[config.mk]
export PLATFORM = asap7
export DESIGN_NAME = serial_word_rx
export DESIGN_NICKNAME = d
export VERILOG_FILES = /design/src/rtl/serial_pkg.sv /design/src/rtl/rx_shift_core.sv /design/src/rtl/serial_word_rx.sv
export SDC_FILE = /design/constraint.sdc
export NUM_CORES = 1
export LEC_CHECK = 0
export ABC_CLOCK_PERIOD_IN_PS = 780
export BUFFER_PORTS_ARGS = -buffer_cell BUFx2_ASAP7_75t_R
export CAP_MARGIN = 10
export CORE_MARGIN = 2.5
export CORE_UTILIZATION = 61
export CORNER = TC
export DETAILED_ROUTE_END_ITERATION = 10
export PLACE_DENSITY = 0.92
export SLEW_MARGIN = 20
export SYNTH_ARGS = -nofsm -noshare
export SYNTH_HDL_FRONTEND = slang
export SYNTH_HIERARCHICAL = 1
export SYNTH_MINIMUM_KEEP_SIZE = 0
export SYNTH_SLANG_ARGS = --single-unit
[constraint.sdc]
# times in ps, capacitances in fF
create_clock -name clk -period 780 [get_ports clk]
set_clock_uncertainty 20 [all_clocks]
set_input_delay 156 -clock clk [delete_from_list [all_inputs] [get_ports clk]]
set_output_delay 156 -clock clk [all_outputs]
set_load 5 [all_outputs]
[src/rtl/serial_pkg.sv]
// Encodings shared by the serial link receiver and transmitter.
package serial_pkg;
   typedef enum logic {ST_IDLE = 1'b0, ST_SHIFT = 1'b1} rx_state_t;

   localparam logic DIR_MSB_FIRST = 1'b0;
   localparam logic DIR_LSB_FIRST = 1'b1;

   typedef enum logic [1:0] {SH_HOLD, SH_CLEAR, SH_LEFT, SH_RIGHT} shift_op_t;
endpackage

[src/rtl/rx_shift_core.sv]
// WIDTH-bit shift register with clear/hold/shift-left/shift-right; exposes its next value
// so the completing bit can be captured on the same edge it is shifted in.
module rx_shift_core
   import serial_pkg::*;
#(
   parameter int WIDTH = 8
) (
   input  logic             clk,
   input  logic             rst,
   input  shift_op_t        op,
   input  logic             din,
   output logic [WIDTH-1:0] nxt
);
   logic [WIDTH-1:0] sr;

   always_comb begin
      nxt = sr;
      case (op)
         SH_CLEAR: nxt = '0;
         SH_LEFT:  nxt = {sr[WIDTH-2:0], din};
         SH_RIGHT: nxt = {din, sr[WIDTH-1:1]};
         default:  nxt = sr;
      endcase
   end

   always_ff @(posedge clk or posedge rst) begin
      if (rst) sr <= '0;
      else     sr <= nxt;
   end
endmodule

[src/rtl/serial_word_rx.sv]
// Serial-to-parallel word receiver with a one-entry valid/ready output buffer,
// sticky overrun and a one-cycle reframe pulse.
module serial_word_rx
   import serial_pkg::*;
#(
   parameter int WIDTH = 8
) (
   input  logic             clk,
   input  logic             rst,
   input  logic             sin,
   input  logic             sin_valid,
   input  logic             sin_start,
   input  logic             lsb_first,
   output logic [WIDTH-1:0] m_data,
   output logic             m_valid,
   input  logic             m_ready,
   output logic             busy,
   output logic             overrun,
   input  logic             ovr_clr,
   output logic             frame_err
);
   localparam int CNT_W = $clog2(WIDTH);
   localparam logic [CNT_W-1:0] LAST = CNT_W'(WIDTH - 1);

   rx_state_t        state, state_nxt;
   logic [CNT_W-1:0] count;
   logic             dir_q, dir_use;
   logic             start, take_bit, complete, reframe;
   shift_op_t        op;
   logic [WIDTH-1:0] word;

   assign start = sin_valid && sin_start;

   always_ff @(posedge clk or posedge rst) begin
      if (rst) state <= ST_IDLE;
      else     state <= state_nxt;
   end

   always_comb begin
      state_nxt = state;
      if (start)         state_nxt = ST_SHIFT;
      else if (complete) state_nxt = ST_IDLE;
   end

   // A start bit uses the live direction input; later bits use the latched one.
   always_comb begin
      busy     = (state == ST_SHIFT);
      take_bit = start || (sin_valid && state == ST_SHIFT);
      dir_use  = sin_start ? lsb_first : dir_q;
      op       = SH_HOLD;
      if (take_bit) op = (dir_use == DIR_LSB_FIRST) ? SH_RIGHT : SH_LEFT;
      complete = (state == ST_SHIFT) && sin_valid && !sin_start && (count == LAST);
      reframe  = (state == ST_SHIFT) && start;
   end

   rx_shift_core #(.WIDTH(WIDTH)) u_core (
      .clk (clk),
      .rst (rst),
      .op  (op),
      .din (sin),
      .nxt (word)
   );

   always_ff @(posedge clk or posedge rst) begin
      if (rst) begin
         count <= '0;
         dir_q <= DIR_MSB_FIRST;
      end else if (start) begin
         count <= CNT_W'(1);
         dir_q <= lsb_first;
      end else if (complete) begin
         count <= '0;
      end else if (take_bit) begin
         count <= count + CNT_W'(1);
      end
   end

   // Output buffer: a full, unaccepted buffer drops the new word and flags overrun.
   always_ff @(posedge clk or posedge rst) begin
      if (rst) begin
         m_data    <= '0;
         m_valid   <= 1'b0;
         overrun   <= 1'b0;
         frame_err <= 1'b0;
      end else begin
         frame_err <= reframe;
         if (complete) begin
            if (!m_valid || m_ready) begin
               m_data  <= word;
               m_valid <= 1'b1;
            end else begin
               overrun <= 1'b1;
            end
         end else if (m_valid && m_ready) begin
            m_valid <= 1'b0;
         end
         if (ovr_clr && !(complete && m_valid && !m_ready)) overrun <= 1'b0;
      end
   end
endmodule
==> results of run 1 <==
==> area by class of cell <==
cell class | count | area share (%)
tie cells | 24 | 5.060
clock buffers | 3 | 1.054
inverters | 21 | 4.427
well taps | 38 | 5.341
repair buffers | 19 | 6.676
flip-flops and latches | 24 | 43.85
multi-input cells | 66 | 33.59
==> where the power goes <==
group / total (W) / internal (W) / switching [W] / leakage [nW]
combinational: 0.0000505 / 0.0000230 / 0.0000276 / 8.43
sequential: 0.0000557 / 0.0000465 / 0.00000917 / 4.27
clock: 0.0000140 / 0.00000404 / 0.00000996 / 0.205
total: 0.000120 / 0.0000735 / 0.0000467 / 12.9
==> cell families (layout without fill, tap and decap cells) <==
group,after synthesis,in the layout,share of synthesized area (%)
other,2,24,0.4938
flip-flops,24,24,51.36
AO/OA/AOI/OAI,35,35,21.81
buffers and inverters,25,43,8.807
AND/OR/NAND/NOR,31,31,17.53
==> flip-flops by register name, summed over array words and instances, names as in the netlist <==
register and cells:
count 3, overrun 1, m_valid 1, u_core/sr 8
frame_err 1, m_data 8, busy 1, dir_q 1
==> metal layers <==
metal,vias to the layer above,wire length (um),track usage [%]
M7,-,0,0
M6,0,0,0
M5,0,20,1.822
M4,16,34,1.692
M3,77,157,7.257
M2,616,104,7.455
M1,438,-,-
==> placed cells by master, fill, tap and decap left out, types with 2 or more instances in the layout <==
| cell | instances |
|---|---|
| AND2x2 | 2 |
| AND2x4 | 4 |
| AO21x1 | 7 |
| AOI21x1 | 2 |
| BUFx2 | 22 |
| DFFASRHQNx1 | 24 |
| INVx1 | 21 |
| NAND2x1 | 12 |
| NOR2x1 | 3 |
| OA211x2 | 2 |
| OA21x2 | 13 |
| OAI21x1 | 3 |
| OAI22x1 | 6 |
| OR3x1 | 3 |
| TIEHIx1 | 24 |
==> stage by stage <==
step	area (sq um)	utilization (%)	worst slack, ps	cells
finish	20.75	75.65	403.4	195
detailed placement	20.53	74.85	354.9	192
global placement	20.53	74.85	359.0	192
floorplan	18.68	-	415.9	139
global route	20.75	75.65	398.5	195
CTS	20.75	75.65	406.2	195
==> worst paths after layout <==
kind | to | cells past startpoint
min reg2reg | overrun | 1
max | m_data[2] | 7
max in group asynchronous | busy | 2
min | overrun | 1
max reg2reg | m_data[2] | 7
min in group asynchronous | u_core/sr[3] | 2
==> flow_summary.yaml, run 1 <==
global_routing:
  grt_pass1_wl_um: 527
  grt-ovfl-total: 0
  grt_use_total_pct: 3.735
  grt_pass1_vias: 1092
  grt_max_degree: 17
critical_path:
  crit_family: "compound AO/OA/AOI/OAI gates"
  critPathLaunchType: "primary input"
  crit_slowest_cell: "OA211x2"
  r2r_setup_slack_ps: 423
  crit_arrival_ps: 387
  cp_common_cell: "OA21x2"
  crit_chain: "BUFx2 -> OA21x2 -> OA211x2 -> INVx1 -> OR3x1 -> OAI21x1 -> OA21x2"
  crit_path_end_kind: "register"
  path_class: "primary input to register"
  cp_max_fo: 14
  r2r-start: "busy"
  cp-startpoint: "sin_start"
  max_stage_delay_ps: 62
  path_buf_inv: 2
  required_ps: 791
sta:
  finalCriticalPeriod_ps: 376.6
  worst_pin_slew_ps: 140.3
  tns_ps: 0
  fin_crit_sh_pct: 48.28
  max_slew_margin_pct: 56.16
  hold_viol_final: 0
  rsz0062_at_grt: "no"
  max_freq_ghz: 2.655
  finalSetupViolCount: 0
  drv_slew: 0
  whs_ps: 35.39
layout:
  area_delta_synth_final_pct: 17.12
  seq_area_sq_um: 9.098
  n_antenna_cell: 0
  final_nets: 167
  final_layout_size_suffix_gt1_share_pct: 29.94
  multi_input_area_sq_um: 6.969
  n_fill_cell: 126
yosys:
  synth_cell_types: 26
  ys.flop_type: "DFFASRHQNx1"
  ys_async_sr_fraction_pct: 100.0
  synthCells: 117
  synth_top_area_share_pct: 51.36
  ys_warn_count: 33
  synth_commonest_cells: "24 x DFFASRHQNx1, 21 x INVx1, 13 x OA21x2"
  synth_seq_cells: 24
  synth_area_sq_um: 17.72
  yosysSeqAreaShare_pct: 51.36
  synth_most_common_cell: "DFFASRHQNx1"
  ys_top_cells_by_area: "DFFASRHQNx1 51%, OA21x2 7.5%, NAND2x1 5.9%"
  synth_top_area_cell: "DFFASRHQNx1"
  syn_area_per_cell_sq_um: 0.1514
hold_path:
  hold_class: "register to register"
  worstHoldStart: "overrun"
cts:
  root_buffer: "BUFx2"
  clk_latency_ps: 48
  cts_resized: 0
  hold_buffers: 0
  clk_pin_slew_worst_paths_ps: 37
  cts.sinks: 24
  htree_levels: 1
  numCtsBuffers: 3
  postCtsSetupRepairBufs: 0
  cts_tree: "done"
  clockBufferDepth: 2
route:
  post_drt_wl_per_cell_um: 1.626
  drc_errors: 0
  via_per_inst: 5.882
  totalWireLength_um: 317
  vias: 1147
  drt.antenna.violating_nets: 0
  drt_iter0_drc: 14
  first_pass_iters: 2
power_and_ir_drop:
  p_leak_nw: 12.90
  p_per_area_nw_per_um2: 5796
  ir_drop_v: 0.003176
  finalPower_w: 0.0001202
flow_run:
  max_cap_viol_count: 0
floorplanning:
  core_sq_um: 27.43
  ios: 20
  design.die.area_sq_um: 107.9
  die_x_um: 10.39
  start_util_pct: 64.59
  die_h_um: 10.39
  num_rows: 19
place:
  place.port_buffers: 19
  dp_hpwl_um: 253.6
  gp_congestion: 0.5114
run_status:
  status: "complete, no violations"
Note: power is estimated with default switching activity, not from simulation.
==> run 2, diff against run 1 <==
ABC_AREA = 1   (was default)
ABC_CLOCK_PERIOD_IN_PS = 360   (was 780)
CORE_UTILIZATION = 58   (was 61)
PLACE_DENSITY = 0.87   (was 0.92)
clock period = 360 ps   (was 780 ps; I/O delays follow)
==> run 2 against run 1 <==
Effect of this change:
- non-clock buffer count is 3 higher
- hold slack worse by 31 ps
- critical endpoint is now m_data[6]
- die area is 17% higher
- sequential share of layout area is 8.8 points lower
- total power is 120% higher
- critical path depth is 1 higher
- global-route usage is 0.14 points lower
- largest cell class is now multi-input gates
- clock-buffer cell count is 1 higher
- critical path type is now register to register
==> flow_summary.yaml, run 2 <==
sta:
  finalSetupViolCount: 0
  hold_viol_final: 0
  worst_pin_slew_ps: 136.8
  drv_slew: 0
  max_slew_margin_pct: 57.26
  finalCriticalPeriod_ps: 290.0
  max_freq_ghz: 3.448
  tns_ps: 0
  whs_ps: 4.299
  fin_crit_sh_pct: 80.56
  rsz0062_at_grt: "no"
  layout_setup_ws_ps: 69.97
cts:
  clk_pin_slew_worst_paths_ps: 40
  numCtsBuffers: 3
  root_buffer: "BUFx2"
  postCtsSetupRepairBufs: 0
  cts_resized: 0
  cts_tree: "done"
  cts.sinks: 24
  hold_buffers: 0
  clk_latency_ps: 49
  clockBufferDepth: 2
  htree_levels: 1
power_and_ir_drop:
  ir_drop_v: 0.002925
  p_sw_w: 0.0001122
  pwr-share-seq_pct: 37.1
  internal-power_w: 0.0001469
  finalPower_w: 0.0002591
  p_sw_share_pct: 43.30
  combPwrFrac_pct: 46.9
  p_leak_nw: 15.99
  p_per_area_nw_per_um2: 9995
  clockPowerShare_pct: 16.0
global_routing:
  grt_max_degree: 18
  grt_use_total_pct: 3.599
  grt-ovfl-total: 0
  grt_pass1_vias: 1266
  grt_pass1_wl_um: 589
yosys:
  synth_area_sq_um: 22.50
  syn_area_per_cell_sq_um: 0.1584
  ys_warn_count: 33
  ys_top_cells_by_area: "DFFASRHQNx1 40%, NAND3x1 17%, NOR2x2 7.1%"
  ys_async_sr_fraction_pct: 100.0
  synthCells: 142
  yosysSeqAreaShare_pct: 40.44
  synth_commonest_cells: "24 x DFFASRHQNx1, 24 x INVx1, 24 x NAND3x1"
  synth_top_area_share_pct: 40.44
  synth_cell_types: 28
  ys.flop_type: "DFFASRHQNx1"
  synth_top_area_cell: "DFFASRHQNx1"
  synth_seq_cells: 24
layout:
  final_util_pct: 70.89
  seq_area_sq_um: 9.098
  multi_input_area_sq_um: 10.94
  layout_common_cells: "24 x INVx1, 24 x DFFASRHQNx1, 24 x TIEHIx1, 24 x NAND3x1, 22 x BUFx2"
  final_nets: 195
  area_delta_synth_final_pct: 15.23
  top_regs: "m_data x8, u_core/sr x8, count x3"
  n_fill_cell: 196
  final_layout_size_suffix_gt1_share_pct: 27.42
  n_antenna_cell: 0
floorplanning:
  design.die.area_sq_um: 126.0
  core_sq_um: 36.57
  die_h_um: 11.23
  die_x_um: 11.23
  num_rows: 22
  start_util_pct: 61.52
  ios: 20
critical_path:
  crit_chain: "AO21x1 -> INVx1 -> AND2x2 -> BUFx3 -> NAND3x1 -> NAND3x1 -> NOR2x1 -> NOR2x2"
  crit_arrival_ps: 307
  required_ps: 377
  critPathLaunchType: "register"
  crit_slowest_cell: "DFFASRHQNx1"
  cp_common_cell: "NAND3x1"
  cp_max_fo: 8
  max_stage_delay_ps: 70
  crit_path_end_kind: "register"
  path_class: "register to register"
route:
  post_drt_wl_per_cell_um: 1.565
  vias: 1294
  drt.antenna.violating_nets: 0
  first_pass_iters: 2
  drc_errors: 0
  totalWireLength_um: 360
  via_per_inst: 5.626
  drt_iter0_drc: 26
place:
  dp_hpwl_um: 300.3
  place_ws_ps: 17.97
  gp_congestion: 0.5032
  place.port_buffers: 19
flow_run:
  max_cap_viol_count: 0
run_status:
  status: "complete, no violations"
hold_path:
  hold_class: "primary input to register"
run 2: changes by cell type after synthesis, moves of 3 or more:
cell	delta
OA21x2	-13
AOI21x1	+6
NAND3x1	+24
INVx1	+3
OAI21x1	-3
OR3x1	-3
NOR2x2	+11
OAI22x1	-5
AND2x4	-4
NOR2x1	+8
run 2: layer usage:
metal | wire [um] | GRT usage, % | part of all wire (%)
M2 | 129 | 7.335 | 36
M3 | 185 | 7.356 | 51
M4 | 34 | 1.766 | 9.4
M5 | 11 | 0.9843 | 3.1
M6 | 0 | 0 | 0
M7 | 0 | 0 | 0
run 2: path summary, 6_finish.rpt:
check / startpoint / endpoint / slack, ps / depth (start not counted)
worst max-delay path: busy / m_data[6] / 70 / 8
worst min-delay path: ovr_clr / overrun / 4 / 2
worst max register to register: busy / m_data[6] / 70 / 8
worst min register to register: overrun / overrun / 38 / 1
max in group asynchronous: rst / count[1] / 262 / 2
min in group asynchronous: rst / u_core/sr[3] / 11 / 2
run 2: cell families (layout without fill, tap and decap cells):
kind of cell,after synthesis,after routing,share of synthesized area [%]
simple gates,65,65,39.21
buf+inv,33,55,10.56
flops,24,24,40.44
compound gates,17,17,8.684
other cells,2,24,0.3889
xor+xnor,1,1,0.7129
run 2: power by group through the flow:
stage	Sequential [W]	Combinational, W	Clock, W
6_report	0.0000961	0.000121	0.0000415
2_1_floorplan	0.0000982	0.000101	0
3_5_place_dp	0.0000987	0.000123	0
5_1_grt	0.0000968	0.000127	0.0000442
3_3_place_gp	0.0000983	0.000121	0
4_1_cts	0.0000963	0.000123	0.0000413
run 2: area by class of cell:
type	instances	share of cell area, %
clock buffers	4	1.519
inverters	29	5.624
multi-input cells	83	42.18
flip-flops and latches	24	35.10
well taps	44	4.949
tie cells	24	4.050
repair buffers	22	6.580
run 2: metrics by stage:
stage	instance area [sq um]	instances
5_1_grt	25.92	230
6_report	25.92	230
4_1_cts	25.92	230
3_3_place_gp	25.53	226
3_5_place_dp	25.53	226
2_1_floorplan	23.46	164
run 2: critical path: cells and delay by family (launching register included):
family,cells,cell delay (ps)
and+or+nand+nor,5,107
DFF,1,70
buffers and inverters,2,50
AOI/OAI and AO/OA,1,28
